`src/rtl/letc_core_alu_issue.sv`:
```
// LETC ALU issue stage: decodes RV32I OP/OP-IMM/LUI/AUIPC into an ALU operation plus two
// operands, and presents the result through a registered valid/ready stage with a skid buffer.

package letc_pkg;
  typedef logic [31:0] word_t;
endpackage

package letc_core_pkg;
  typedef enum logic [3:0] {
    ALU_OP_ADD,
    ALU_OP_SUB,
    ALU_OP_SLL,
    ALU_OP_SLT,
    ALU_OP_SLTU,
    ALU_OP_XOR,
    ALU_OP_SRL,
    ALU_OP_SRA,
    ALU_OP_OR,
    ALU_OP_AND
  } alu_op_e;
endpackage

module letc_core_alu_issue
  import letc_pkg::*;
  import letc_core_pkg::*;
(
  input  logic            i_clk,
  input  logic            i_rst_n,
  input  logic            i_flush,
  input  logic            i_valid,
  output logic            o_ready,
  input  word_t           i_instr,
  input  word_t           i_pc,
  input  word_t           i_rs1_data,
  input  word_t           i_rs2_data,
  output logic            o_valid,
  input  logic            i_ready,
  output word_t [1:0]     o_alu_operands,
  output alu_op_e         o_alu_operation,
  output logic [4:0]      o_rd_idx,
  output logic            o_illegal
);

  localparam logic [6:0] OpcOp    = 7'b0110011;
  localparam logic [6:0] OpcOpImm = 7'b0010011;
  localparam logic [6:0] OpcLui   = 7'b0110111;
  localparam logic [6:0] OpcAuipc = 7'b0010111;

  localparam logic [6:0] F7Base = 7'b0000000;
  localparam logic [6:0] F7Alt  = 7'b0100000;

  typedef struct packed {
    word_t [1:0] operands;
    alu_op_e     operation;
    logic [4:0]  rd_idx;
    logic        illegal;
  } entry_t;

  logic [6:0] opcode;
  logic [2:0] funct3;
  logic [6:0] funct7;
  word_t      imm_i;
  word_t      imm_u;
  word_t      shamt;

  assign opcode = i_instr[6:0];
  assign funct3 = i_instr[14:12];
  assign funct7 = i_instr[31:25];
  assign imm_i  = {{20{i_instr[31]}}, i_instr[31:20]};
  assign imm_u  = {i_instr[31:12], 12'b0};
  assign shamt  = {27'b0, i_instr[24:20]};

  entry_t  dec;
  logic    legal;
  alu_op_e op;

  // Combinational decode of the offered instruction; illegal encodings collapse to ADD 0,0.
  always_comb begin
    legal = 1'b1;
    op    = ALU_OP_ADD;
    dec   = '0;
    dec.rd_idx = i_instr[11:7];
    unique case (opcode)
      OpcOp: begin
        dec.operands = {i_rs2_data, i_rs1_data};
        if (funct7 == F7Base) begin
          unique case (funct3)
            3'b000:  op = ALU_OP_ADD;
            3'b001:  op = ALU_OP_SLL;
            3'b010:  op = ALU_OP_SLT;
            3'b011:  op = ALU_OP_SLTU;
            3'b100:  op = ALU_OP_XOR;
            3'b101:  op = ALU_OP_SRL;
            3'b110:  op = ALU_OP_OR;
            default: op = ALU_OP_AND;
          endcase
        end else if (funct7 == F7Alt && funct3 == 3'b000) begin
          op = ALU_OP_SUB;
        end else if (funct7 == F7Alt && funct3 == 3'b101) begin
          op = ALU_OP_SRA;
        end else begin
          legal = 1'b0;
        end
      end
      OpcOpImm: begin
        dec.operands = {imm_i, i_rs1_data};
        unique case (funct3)
          3'b000: op = ALU_OP_ADD;
          3'b010: op = ALU_OP_SLT;
          3'b011: op = ALU_OP_SLTU;
          3'b100: op = ALU_OP_XOR;
          3'b110: op = ALU_OP_OR;
          3'b111: op = ALU_OP_AND;
          3'b001: begin
            dec.operands = {shamt, i_rs1_data};
            op    = ALU_OP_SLL;
            legal = (funct7 == F7Base);
          end
          default: begin
            dec.operands = {shamt, i_rs1_data};
            if (funct7 == F7Base) begin
              op = ALU_OP_SRL;
            end else if (funct7 == F7Alt) begin
              op = ALU_OP_SRA;
            end else begin
              legal = 1'b0;
            end
          end
        endcase
      end
      OpcLui:   dec.operands = {imm_u, 32'b0};
      OpcAuipc: dec.operands = {imm_u, i_pc};
      default:  legal = 1'b0;
    endcase
    dec.operation = op;
    if (!legal) begin
      dec.operands  = '0;
      dec.operation = ALU_OP_ADD;
      dec.illegal   = 1'b1;
    end
  end

  entry_t out_q, out_d;
  entry_t skid_q, skid_d;
  logic   out_valid_q, out_valid_d;
  logic   skid_valid_q, skid_valid_d;
  logic   in_xfer;
  logic   load_out;

  // Upstream may only push while the skid slot is free.
  assign in_xfer  = i_valid & ~skid_valid_q;
  // OUT can take new content when it is empty or being consumed this cycle.
  assign load_out = ~out_valid_q | i_ready;

  // Next-state for the two-entry output stage; the skid always drains into OUT first.
  always_comb begin
    out_d        = out_q;
    skid_d       = skid_q;
    out_valid_d  = out_valid_q;
    skid_valid_d = skid_valid_q;
    if (i_flush) begin
      out_valid_d  = 1'b0;
      skid_valid_d = 1'b0;
    end else if (skid_valid_q) begin
      if (i_ready) begin
        out_d        = skid_q;
        skid_valid_d = 1'b0;
      end
    end else if (load_out) begin
      out_valid_d = in_xfer;
      if (in_xfer) begin
        out_d = dec;
      end
    end else if (in_xfer) begin
      skid_d       = dec;
      skid_valid_d = 1'b1;
    end
  end

  // State registers; reset clears data so outputs show ADD 0,0 with rd 0.
  always_ff @(posedge i_clk or negedge i_rst_n) begin
    if (!i_rst_n) begin
      out_q        <= '0;
      skid_q       <= '0;
      out_valid_q  <= 1'b0;
      skid_valid_q <= 1'b0;
    end else begin
      out_q        <= out_d;
      skid_q       <= skid_d;
      out_valid_q  <= out_valid_d;
      skid_valid_q <= skid_valid_d;
    end
  end

  assign o_ready         = ~skid_valid_q;
  assign o_valid         = out_valid_q;
  assign o_alu_operands  = out_q.operands;
  assign o_alu_operation = out_q.operation;
  assign o_rd_idx        = out_q.rd_idx;
  assign o_illegal       = out_q.illegal;

endmodule

```
`config.mk`:
```
export PLATFORM = asap7
export DESIGN_NAME = letc_core_alu_issue
export DESIGN_NICKNAME = d
export VERILOG_FILES = /design/src/rtl/letc_core_alu_issue.sv
export SDC_FILE = /design/constraint.sdc
export NUM_CORES = 1
export LEC_CHECK = 0
export ABC_AREA = 1
export ABC_CLOCK_PERIOD_IN_PS = 900
export BUFFER_PORTS_ARGS = -buffer_cell BUFx2_ASAP7_75t_R
export CAP_MARGIN = 15
export CORE_MARGIN = 1
export CORE_UTILIZATION = 35
export CORNER = WC
export DETAILED_ROUTE_END_ITERATION = 10
export GPL_ROUTABILITY_DRIVEN = 0
export PLACE_DENSITY = 0.58
export SYNTH_ARGS = -nofsm -noshare
export SYNTH_HDL_FRONTEND = slang
export SYNTH_SLANG_ARGS = --single-unit
```
`constraint.sdc`:
```
# times in ps, capacitances in fF
create_clock -name i_clk -period 900 [get_ports i_clk]
set_input_delay 135 -clock i_clk [delete_from_list [all_inputs] [get_ports i_clk]]
set_output_delay 135 -clock i_clk [all_outputs]
set_load 5 [all_outputs]
```
; ---- Word-level counts from Yosys, hierarchy flattened
; Cells that the tools add are included.
; Widths: inputs -> output; s select.
[totals]
ff_bits = 150
inputBits = 133
output_inout_bits = 76
elab_cells = 75
[op_classes]
n_eq_ne = 14
mux = 31
bitwise_logic = 6
n_reduce_logical = 12
[op_table]
columns = operator, n
row1 = $mux 74, 4
row2 = $pmux 64 s4, 1
row3 = $mux 68, 1
row4 = $mux 64, 1
row5 = $pmux 4 s7, 2
row6 = $eq 7x6->1 const B, 3
row7 = $eq 7x5->1 const B, 2
row8 = $mux 1, 14
row9 = $eq 3x3->1 const B, 4
row10 = $mux 3, 4
row11 = $pmux 4 s2, 1
row12 = $reduce_and 4->1, 2
row13 = $logic_not 7->1, 1
row14 = $eq 3x2->1 const B, 2
row15 = $reduce_bool 2->1, 3
row16 = $reduce_or 6->1, 1
row17 = $mux 4, 1
row18 = $ne 2x2->1 const B, 2
row19 = $not 1->1, 4
row20 = $eq 3x1->1 const B, 1
row21 = $logic_not 3->1, 1
row22 = $pmux 1 s3, 1
row23 = $logic_and 1x1->1, 2
row24 = $pmux 1 s2, 1
row25 = 4 further kinds, 4

; ---- Longest topological paths before layout
; Gate-level depths: netlist of run 1.
[depth]
ltp_word = 10
mapped_depth = 12
mapped_depth_nobuf = 10

; ---- Worst setup path after synthesis of run 1
; Ideal clock, no wire load.
[synth_timing]
kind = reg2reg
from = register skid_valid_q
to = register out_q (netlist bit o_alu_operands[25])
setup_time_ps = 36.5
t_arrival_ps = 465.0
required_time_ps = 863.5
setup_slack_ps = 398.5
stages_incl_launch_ff = 11
path_buffers = 4
synth_period_minus_slack_ps = 501.5
path_cell_list = DFFASRHQNx1 > BUFx3 > INVx2 > AO21x1 > AO21x1 > BUFx2 > BUFx2 > BUFx2 > AOI21x1 > OAI21x1 > NAND2x1
[synth_between]
elab_chain_len = 4
word_cells_on_any_way = 7
classes_between = 1 x eq/ne / 1 x mux / 2 x bitwise / 3 x reduce/logical
[synth_rtl]
columns = item, line_no
row1 = "start, declared", 146  ; logic skid_valid_q, skid_valid_d;
row2 = "start signal, assigned", 191  ; skid_valid_q <= skid_valid_d;
row3 = $not 1->1 (no line), -
row4 = $and 1x1->1, 151  ; assign in_xfer = i_valid & ~skid_valid_q;
row5 = $reduce_bool 2->1 (no line), -
row6 = $reduce_and 4->1 (no line), -
row7 = "end signal, assigned", 188  ; out_q <= out_d;
row8 = "end, declared", 143  ; entry_t out_q, out_d;
; Parallel ways exist; a longest one is shown, timed or not.
; A chain may end at the register's enable or synchronous reset.

; ---- Final worst setup path of run 1
[layout_timing]
from = register skid_valid_q
to = register skid_q[15] (netlist name)
[layout_between]
elab_chain_len = 3
[layout_rtl]
columns = item, line_no
row1 = $not 1->1 (no line) *, -
row2 = $and 1x1->1, 151
row3 = $reduce_and 4->1 (no line) *, -
row4 = "end signal, assigned", 189  ; skid_q <= skid_d;
row5 = "end, declared", 144  ; entry_t skid_q, skid_d;
; Every way passes the cells marked *; elsewhere a longest branch is shown, timed or not.

==> results of run 1 <==
[state kept, by name (all words and copies together), names as in the netlist]
name,count
o_illegal,1
o_alu_operation,4
o_valid,1
skid_valid_q,1
o_rd_idx,5
o_alu_operands,64
skid_q,74
[worst register-to-register path, stage by stage (launching register included)]
cell and delay (ps):
DFFASRHQNx1 111, BUFx2 83, AND2x2 50, AND2x2 97, BUFx5 127, NOR2x1 61
AO21x1 40
[final cells by class]
cell class	count	area [um2]
Fill cell	2088	242
Inverter	128	5.74
Multi-Input combinational cell	724	77.1
Sequential cell	150	56.9
Clock buffer	23	3.94
Timing Repair Buffer	232	17.6
Tap cell	150	4.37
Clock inverter	8	0.612
Tie cell	150	6.56
[synth_stat cells, drive strengths merged]
library cell,n,area (um2)
AOI21,172,20.1
NAND2,152,13.5
DFFASRHQN,150,56.9
INV,128,5.69
NOR2,96,8.63
AO21,91,7.96
BUF,88,7.58
OAI21,73,8.51
NOR3,62,9.94
AND3,34,2.97
AND2,14,1.22
AOI22,13,1.90
NAND3,7,1.12
OA21,4,0.408
AO32,1,0.117
AOI211,1,0.175
OAI22,1,0.146
OR2,1,0.0875
OR3,1,0.0875
TIEHI,1,0.0437
XNOR2,1,0.160
[metal layers]
metal	track usage	part of all wire	wire, um
M7	0	0	0
M6	0	0	0
M5	0.0200	0.033	116
M4	0.0309	0.099	343
M3	0.155	0.46	1580
M2	0.204	0.41	1430
[kinds of logic after synthesis]
family	after synthesis	share of synthesized area
other cells	1	0.000297
buf+inv	216	0.0901
flops	150	0.386
compound gates	356	0.267
simple gates	367	0.255
xor+xnor	1	0.00109
[path summary, 6_finish.rpt]
check	depth (start not counted)	endpoint
worst max register to register	6	skid_q[15]$_DFFE_PN0P_
worst min register to register	1	o_alu_operation[2]$_DFFE_PN0P_
min in group i_clk	2	skid_q[5]$_DFFE_PN0P_
worst min-delay path	1	o_alu_operands[25]$_DFFE_PN0P_
worst max-delay path	6	skid_q[15]$_DFFE_PN0P_
max in group asynchronous	2	o_alu_operands[53]$_DFFE_PN0P_
[per-stage QoR]
step | setup slack (ps) | util | hold slack (ps)
final | 319 | 0.417 | 15.7
after global routing | 301 | 0.417 | 17.8
after CTS | 327 | 0.417 | 26.0
after detailed placement | 209 | 0.406 | 83.1
after global placement | 214 | 0.406 | 82.5
after floorplan | 399 | - | 78.8
[power groups by stage]
stage	combinational, mW	clock, mW	sequential (mW)
floorplan	0.0725	0	0.155
global placement	0.0948	0	0.156
detailed placement	0.0955	0	0.156
CTS	0.0959	0.135	0.154
global route	0.101	0.140	0.155
finish	0.0954	0.132	0.154
==> results.md, run 1 <==
* Status: complete, no violations
* Slew @ Worst Pin at between 200 and 300 ps
* First-pass detailed-route iteration total at 4
* # clock sinks at 150
* Overall Power at 0.381 mW
* Slew HR at 0.133
* Critical path buffer and inverter count at 2
* Initial DRC Count at 174
* Row count at 75
* Final clock skew at 8.13 ps
* CTS Buf Count at 17
* Pwr Density at 2210 nW/um2
* Postcts setup bufs at 0
* Root buffer cell: BUFx4
* Die area at 507 um2
* Clock latency on the worst-skew pair at between 100 and 150 ps
* P_sw at 0.130 mW
* Sequential cell area fraction in the yosys report at 0.386
* Share of layout cells above drive strength 1 at 0.211
* I/O Buffers at 208
* Finished Layout Cells at 1565
* # IOs at about 210
* Setup TNS at 0 ps
* Final setup vio count at 0
* Worst VDD drop at 0.894 mV
* Final Hold Fails at 0
* Post-DR vias/cell at 6.77
* Die extent in x at approximately 23 um
* RSZ-0062 raised after global routing: no
* Synth Instances at 1091
* Cell family with most CP delay: buffers and inverters
* R2R Path Start: skid_valid_q$_DFF_PN0_
* Crit Path Category: flop to flop
* Slew Viols, Final at 0
* WP data arrival at around 690 ps
* GRT Resource Usage Total at 0.0832
* Initial Util at 0.355
* DP HPWL at 2470 um
* Placed Area at between 150 and 200 um2
* Largest net degree at the start of global routing at 76
* Yosys cell types at 29
* WL final at 3470 um
* Warnings, synthesis at 1
* Int Pwr at 0.250 mW
* Synthesis-to-finish area growth at 17.3%
* CP peak stage delay at 123 ps
* Logic pwr share at 0.250
* R2r setup slk at 319 ps
* Finished Cell Area at ~170 um2
* Net Sw Frac at 0.340
* Worst-path maximum fanout at 54
* Max cap viols at 0
* Critical path cell sequence: BUFx2, AND2x2, AND2x2, BUFx5, NOR2x1, AO21x1
* Pleak at 1640 nW
* CP endpoint kind: flop
* Final worst path period share at 0.646
* Final min period at 581 ps
* NumNets Final at roughly 1500
* Slowest CP cell: BUFx5
* Drc violations at 0
* Post-Place Cells at 1534
* Worst Path Required at just over 1000 ps
* Post-CTS Hold Fix Bufs at 0
* Max clock buf depth at 2
* Vias at approximately 11000
* Routed WL per cell at 2.21 um
* H-tree depth at 4
* Commonest non-fill, non-tap cell in the layout: BUFx2
* Crit path launch: skid_valid_q$_DFF_PN0_
* Critical Path Source Type: flop
* Die Height at 22.5 um
* First-pass GRT wire length at about 5400 um
* Mapped Area at 147 um2
* CP dominant cell by count: AND2x2
* Synth Register Bits at 150
* Placeable Area at 414 um2
* Number of global-route vias before repair at 9781
* Worst min-delay path class: input port to async pin
* Maximum clock frequency at 1720 MHz
* CTS tree: built
* Mean Syn Cell Area at about 0.13 um2
* Grt total ovfl at 0
* Sequential share of power at 0.404
* # diodes at 0
* Reg clk slew, reported paths at 24 ps
* Antenna Violating Nets Remaining at 0
* Most frequent cells in the layout: BUFx2 (222), AOI21x1 (172), DFFASRHQNx1 (150), TIEHIx1 (150), NAND2x1 (148)
* Clock share of power at 0.346
* Post-cts resize count at 0
(Power assumes the default switching activity.)
==> run 2: changes to the inputs <==
ABC_AREA = 0   (was 1)
ABC_CLOCK_PERIOD_IN_PS = 550   (was 900)
clock period = 550 ps   (was 900 ps; I/O delays follow)
==> run 2 against run 1 <==
Compared with the run above:
- flip-flop and latch count unchanged
- first-iteration DRC count increased by 11%
- largest cell class unchanged
- combinational power up 78%
- clock skew fell by 0.80 ps
- core utilization fell by 0.40 points
- final area fell by 9.4%
- sequential share of layout area increased by 3.4 points
- clock power rose by 90%
- non-clock buffer count up 19
- total power increased by 72%
==> results.md, run 2 <==
* Slew Viols, Final at 0 (unchanged)
* Most frequent cells in the layout: BUFx2 (232), DFFASRHQNx1 (150), TIEHIx1 (150) (was BUFx2 (222), AOI21x1 (172), DFFASRHQNx1 (150), TIEHIx1 (150), NAND2x1 (148))
* Synthesis-to-finish area growth at 16.7% (was 17.3%)
* CP peak stage delay at 129 ps (was 123 ps)
* Util after Layout at 0.413 (was 0.417)
* Routed WL per cell at 2.45 um (was 2.21 um)
* WL final at 3500 um (was 3470 um)
* Synth Register Bits at 150 (unchanged)
* Layout fillers at 2011 (was 2088)
* Number of global-route vias before repair at 9629 (was 9781)
* Sequential cell area at 56.9 um2 (unchanged)
* Final worst path period share at 0.895
* Yosys top cell by area: DFFASRHQNx1 (unchanged)
* Die extent in x at 21.6 um (was 22.5 um)
* Reg clk slew, reported paths at 24 ps (about the same)
* Final min period at ~500 ps
* Mean Syn Cell Area at 0.135 um2 (about the same)
* Row count at 72 (was 75)
* Largest net degree at the start of global routing at 60 (was 76)
* Root buffer cell: BUFx4 (unchanged)
* Pleak at 1640 nW (about the same)
* Final setup vio count at 0 (unchanged)
* Finished Cell Area at 156 um2 (was 173 um2)
* Multi-input logic area at 57.4 um2 (was 77.1 um2)
* Synth cell count leaders: DFFASRHQNx1 (150), INVx1 (146), NAND2x1 (75) (was AOI21x1 (172), DFFASRHQNx1 (150), NAND2x1 (148))
* Vias at 10300 (was 10600)
* Post-DR vias/cell at 7.20 (was 6.77)
* Maximum clock frequency at a little over 2000 MHz
* Die area at 465 um2 (was 507 um2)
* Drc violations at 0 (unchanged)
* First-pass detailed-route iteration total at 4 (unchanged)
* Commonest non-fill, non-tap cell in the layout: BUFx2 (unchanged)
* # diodes at 0 (unchanged)
* Critical Path Source Type: flop (unchanged)
* Initial Util at 0.354 (was 0.355)
* Placed Area at 150 um2 (was 168 um2)
* Pwr Density at 4200 nW/um2 (was 2210 nW/um2)
* DP HPWL at 2350 um (was 2470 um)
* Critical path cell sequence: BUFx2, BUFx2 (was BUFx2, AND2x2, AND2x2, BUFx5, NOR2x1, AO21x1)
* Placeable Area at 379 um2 (was 414 um2)
* GRT Resource Usage Total at 0.0918 (was 0.0832)
* Synth top area share at 0.424 (was 0.386)
* H-tree depth at 4 (unchanged)
* Final clock skew at 7.33 ps (was 8.13 ps)
* Asr flop ratio synth at 1.00 (unchanged)
* Initial DRC Count at 193 (was 174)
* Max clock buf depth at 2 (unchanged)
* Finished Layout Cells at 1427 (was 1565)
* Critical path buffer and inverter count at 2 (unchanged)
* Synth top area cells: DFFASRHQNx1 (42%), OA211x2 (5.5%), NAND2x1 (4.9%) (was DFFASRHQNx1 (39%), AOI21x1 (14%), NAND2x1 (8.8%))
* Die Height at 21.6 um (was 22.5 um)
* Worst min-delay path class: input port to async pin (unchanged)
* I/O Buffers at 208 (unchanged)
* CTS tree: built (unchanged)
* Sequential cell area fraction in the yosys report at 0.424 (was 0.386)
* Post-synth top flop: DFFASRHQNx1 (unchanged)
* Antenna Violating Nets Remaining at 0 (unchanged)
* Top-count cell post-synth: DFFASRHQNx1 (was AOI21x1)
* Mapped Area at 134 um2 (was 147 um2)
* Largest register by flop count: skid_q (unchanged)
* Setup TNS at 0 ps (unchanged)
* Share of layout cells above drive strength 1 at 0.398 (was 0.211)
* RSZ-0062 raised after global routing: no (unchanged)
* Crit Path Category: flop to output pin (was flop to flop)
* Slew @ Worst Pin at 224 ps (was 278 ps)
* Max cap viols at 0 (unchanged)
* Grt total ovfl at 0 (unchanged)
* Slowest CP cell: DFFASRHQNx1 (was BUFx5)
* Cell family with most CP delay: buffers and inverters (unchanged)
* Worst-path maximum fanout at 15 (was 54)
* Worst VDD drop at 1.69 mV (was 0.894 mV)
* Slew HR at 0.301 (was 0.133)
* Warnings, synthesis at 1 (unchanged)
* NumNets Final at 1403 (was 1536)
* Status: complete, no violations (unchanged)
* CP endpoint kind: output pin (was flop)
* WP data arrival at 409 ps (was 694 ps)
* # IOs at 209 (unchanged)
* Max FFs per register at 74 (unchanged)
* Post-Place Cells at 1384 (was 1534)
* Clock latency on the worst-skew pair at 127 ps (was 125 ps)
* Yosys cell types at 44 (was 29)
* Final Hold Fails at 0 (unchanged)
* CTS Buf Count at 17 (unchanged)
* Worst Path Required at 468 ps (was 1012 ps)
* # clock sinks at 150 (unchanged)
* Synth Instances at 991 (was 1091)
* CP dominant cell by count: BUFx2 (was AND2x2)
* First-pass GRT wire length at 5270 um (was 5370 um)
[run 2: changes by cell type after synthesis, sizes merged, moves of 48 or more]
cell,delta
AND2,+55
NAND2,-77
OA211,+63
OAI21,-71
BUF,+52
NOR2,-87
AOI21,-158
OR3,+60
NOR3,-62
OA21,+48
[run 2: worst reg2reg max path: cells and delay by family, from the launching register on]
| kind | cells | stage delay, ps |
|---|---|---|
| simple gates | 2 | 122 |
| flops | 1 | 133 |
| compound gates | 2 | 97 |
| buf+inv | 1 | 84 |
[run 2: final cells by class]
type / instances / share of cell area
repair buffers: 251 / 0.124
clock buffers: 28 / 0.0333
multi-input cells: 552 / 0.367
inverters: 148 / 0.0417
well taps: 144 / 0.0268
tie cells: 150 / 0.0419
clock inverters: 4 / 0.00205
flip-flops and latches: 150 / 0.364
[run 2: report_power, final]
| group | internal (mW) | switching, mW |
|---|---|---|
| Sequential | 0.216 | 0.0194 |
| Combinational | 0.0713 | 0.0974 |
| Clock | 0.153 | 0.0977 |
| Total | 0.441 | 0.215 |
[run 2: cells by family after synthesis]
| group | after synthesis | synth area share |
|---|---|---|
| AO/OA/AOI/OAI | 305 | 0.261 |
| XOR/XNOR | 3 | 0.00370 |
| buffers and inverters | 288 | 0.147 |
| flip-flops | 150 | 0.424 |
| other | 1 | 0.000326 |
| AND/OR/NAND/NOR | 244 | 0.164 |
[run 2: final timing paths]
| path | depth (start not counted) | slack (ps) | end | from |
|---|---|---|---|---|
| setup / recovery | 2 | 58 | o_ready | skid_valid_q$_DFF_PN0_ |
| hold / removal | 3 | 12 | o_alu_operands[43]$_DFFE_PN0P_ | i_rst_n |
| setup reg to reg | 5 | 82 | o_alu_operands[45]$_DFFE_PN0P_ | skid_valid_q$_DFF_PN0_ |
| hold reg to reg | 1 | 81 | skid_q[0]$_DFFE_PN0P_ | skid_q[0]$_DFFE_PN0P_ |
| max in group asynchronous | 3 | 460 | skid_q[36]$_DFFE_PN0P_ | i_rst_n |
| min in group i_clk | 3 | 15 | skid_q[1]$_DFFE_PN0P_ | i_instr[7] |
[run 2: per-stage QoR]
stage / total power, mW / setup slack, ps / hold slack (ps)
global route: 0.681 / 37.6 / 6.10
global placement: 0.409 / 72.3 / 81.4
finish: 0.657 / 58.0 / 11.7
CTS: 0.663 / 52.1 / 7.66
floorplan: 0.385 / 61.4 / 54.3
detailed placement: 0.409 / 69.5 / 81.1
[run 2: what timing repair did]
action                                 in CTS  in global routing
setup buffers                               0                  0
hold buffers                               11                  0
endpoints found under the hold margin      53                  0
[run 2: per-layer routing]
layer  wire (um)  track usage
M6             0            0
M2          1370        0.217
M4           358       0.0294
M7             0            0
M5           119       0.0256
M3          1650        0.179
==> run 3: changes to the inputs <==
CORE_ASPECT_RATIO = 1.2   (was unset)
==> run 3 against run 2 <==
Compared with the run above:
- via count is 0.60% lower
- maximum frequency is 7.7% lower
- non-clock buffer count is 7 lower
- clock power is 20% higher
- wire length is 1.5% lower
- sequential power hardly changed
- total power is 7.6% higher
- global-route usage is 0.17 points lower
- largest cell class unchanged
==> results.md, run 3 (synthesis gave the netlist of run 2 again) <==
* H-tree depth at 4 (unchanged)
* Crit Path Category: flop to output pin (unchanged)
* Post-DR vias/cell at 7.13 (was 7.20)
* RSZ-0062 raised after global routing: no (unchanged)
* Initial Util at 0.353 (was 0.354)
* R2R Path Start: skid_valid_q$_DFF_PN0_ (unchanged)
* Crit path launch: skid_valid_q$_DFF_PN0_ (unchanged)
* Worst Path Required at 468 ps (about the same)
* Final worst path period share at 0.969 (was 0.895)
* Max clock buf depth at 2 (unchanged)
* DR top layer: M5 (unchanged)
* Pre-CTS WS at 55.1 ps (was 69.5 ps)
* Synthesis-to-finish area growth at 17.9% (was 16.7%)
* M2 Routed Length at 1280 um (was 1370 um)
* CTS tree: built (unchanged)
* Final min period at 533 ps (was 492 ps)
* Row count at 79 (was 72)
* Routed WL per cell at 2.40 um (was 2.45 um)
* Status: complete, no violations (unchanged)
* # clock sinks at 150 (unchanged)
* Largest net degree at the start of global routing at 66 (was 60)
* Max FFs per register at 74 (unchanged)
* Commonest non-fill, non-tap cell in the layout: BUFx2 (unchanged)
* Die area at 465 um2 (about the same)
* Critical Path Source Type: flop (unchanged)
* Pleak at 1670 nW (was 1640 nW)
* Clock latency on the worst-skew pair at 116 ps (was 127 ps)
* Fin Hold WS at 3.43 ps (was 11.7 ps)
* R2r endpoint: o_alu_operands[37]$_DFFE_PN0P_ (was o_alu_operands[45]$_DFFE_PN0P_)
* Setup TNS at 0 ps (unchanged)
* Root buffer cell: BUFx8 (was BUFx4)
* Vias at 10200 (was 10300)
* First-pass GRT wire length at 5220 um (was 5270 um)
* Antenna Violating Nets Remaining at 0 (unchanged)
* Final clock skew at 8.55 ps (was 7.33 ps)
* # IOs at 209 (unchanged)
* Max cap viols at 0 (unchanged)
* Initial DRC Count at 224 (was 193)
* R2r setup slk at 46 ps (was 82 ps)
* Die extent in x at 19.9 um (was 21.6 um)
* Placeable Area at 380 um2 (was 379 um2)
* WP data arrival at 450 ps (was 409 ps)
* CTS Buf Count at 17 (unchanged)
* CP endpoint kind: output pin (unchanged)
* Worst-path maximum fanout at 48 (was 15)
* First-pass detailed-route iteration total at 4 (unchanged)
* Grt total ovfl at 0 (unchanged)
* Slew Viols, Final at 0 (unchanged)
* Final WS setup at 17.1 ps (was 58.0 ps)
* Routed wl M4 at 326 um (was 358 um)
* Final setup vio count at 0 (unchanged)
* # diodes at 0 (unchanged)
* Pwr Density at 4480 nW/um2 (was 4200 nW/um2)
* Die Height at 23.4 um (was 21.6 um)
* Share of layout cells above drive strength 1 at 0.395 (was 0.398)
* Postcts setup bufs at 0 (unchanged)
* Maximum clock frequency at 1880 MHz (was 2030 MHz)
* Worst min-delay path class: input port to async pin (unchanged)
* WL final at 3450 um (was 3500 um)
* Worst VDD drop at 2.19 mV (was 1.69 mV)
* Drc violations at 0 (unchanged)
* Largest register by flop count: skid_q (unchanged)
* GRT Resource Usage Total at 0.0900 (was 0.0918)
* Final Hold Fails at 0 (unchanged)
* Slew @ Worst Pin at 207 ps (was 224 ps)
* I/O Buffers at 208 (unchanged)
* Number of global-route vias before repair at 9622 (was 9629)
* NumNets Final at 1396 (was 1403)
* DP HPWL at 2320 um (was 2350 um)
* WL M3 at 1710 um (was 1650 um)
* Reg clk slew, reported paths at 19 ps (was 24 ps)
* Critical path destination: o_ready (unchanged)
* Slew HR at 0.353 (was 0.301)
* Most frequent cells in the layout: BUFx2 (223), DFFASRHQNx1 (150), TIEHIx1 (150) (was BUFx2 (232), DFFASRHQNx1 (150), TIEHIx1 (150))
* Worst R2R Path Depth at 5 (unchanged)
## run 3: changes by cell type in the layout (fill, tap and decap cells not counted), sizes merged
cell,previous run,this run
INV,152,160
CKINVDC,0,1
BUF,279,263
## run 3: worst min path at each step
stage	slack, ps	start	end
2_1_floorplan	54	i_rst_n	o_alu_operands[0]$_DFFE_PN0P_
4_1_cts	0.3	i_instr[8]	skid_q[2]$_DFFE_PN0P_
3_3_place_gp	80	skid_q[0]$_DFFE_PN0P_	skid_q[0]$_DFFE_PN0P_
5_1_grt	1	i_rst_n	skid_q[11]$_DFFE_PN0P_
6_report	3	i_rst_n	skid_q[14]$_DFFE_PN0P_
3_5_place_dp	82	skid_q[0]$_DFFE_PN0P_	skid_q[0]$_DFFE_PN0P_
## run 3: metal layers
| layer | GRT usage | up-vias |
|---|---|---|
| M7 | 0 | - |
| M6 | 0 | 0 |
| M5 | 0.0268 | 0 |
| M4 | 0.0282 | 124 |
| M3 | 0.183 | 652 |
| M2 | 0.203 | 5719 |
| M1 | - | 3723 |
## run 3: what timing repair did
action / in CTS / in global routing
gates resized for setup: 0 / 1
setup endpoints to repair: 0 / 1
hold buffers: 6 / 1
endpoints found under the hold margin: 68 / 1
## run 3: per-stage QoR
step,util,std cells,power (mW),area [um2]
after floorplan,-,1140,0.385,141
after global placement,0.396,1395,0.409,150
after detailed placement,0.396,1395,0.410,150
after CTS,0.415,1433,0.712,158
after global routing,0.415,1434,0.730,158
final,0.415,1434,0.707,158
## run 3: power breakdown
part | internal (mW) | switching (mW)
combinational | 0.0708 | 0.0972
sequential | 0.217 | 0.0197
clock | 0.180 | 0.121
total | 0.468 | 0.238
## run 3: critical path: stages, from the launching register on
cell,delay (ps)
DFFASRHQNx1,129
BUFx4,126
BUFx2,75
## run 3: cell type report
type | instances | area, um2
flip-flops and latches | 150 | 56.9
fillers | 2027 | 222
inverters | 148 | 6.52
well taps | 158 | 4.61
repair buffers | 244 | 19.0
tie cells | 150 | 6.56
multi-input cells | 552 | 57.4
clock inverters | 13 | 1.40
clock buffers | 19 | 5.58
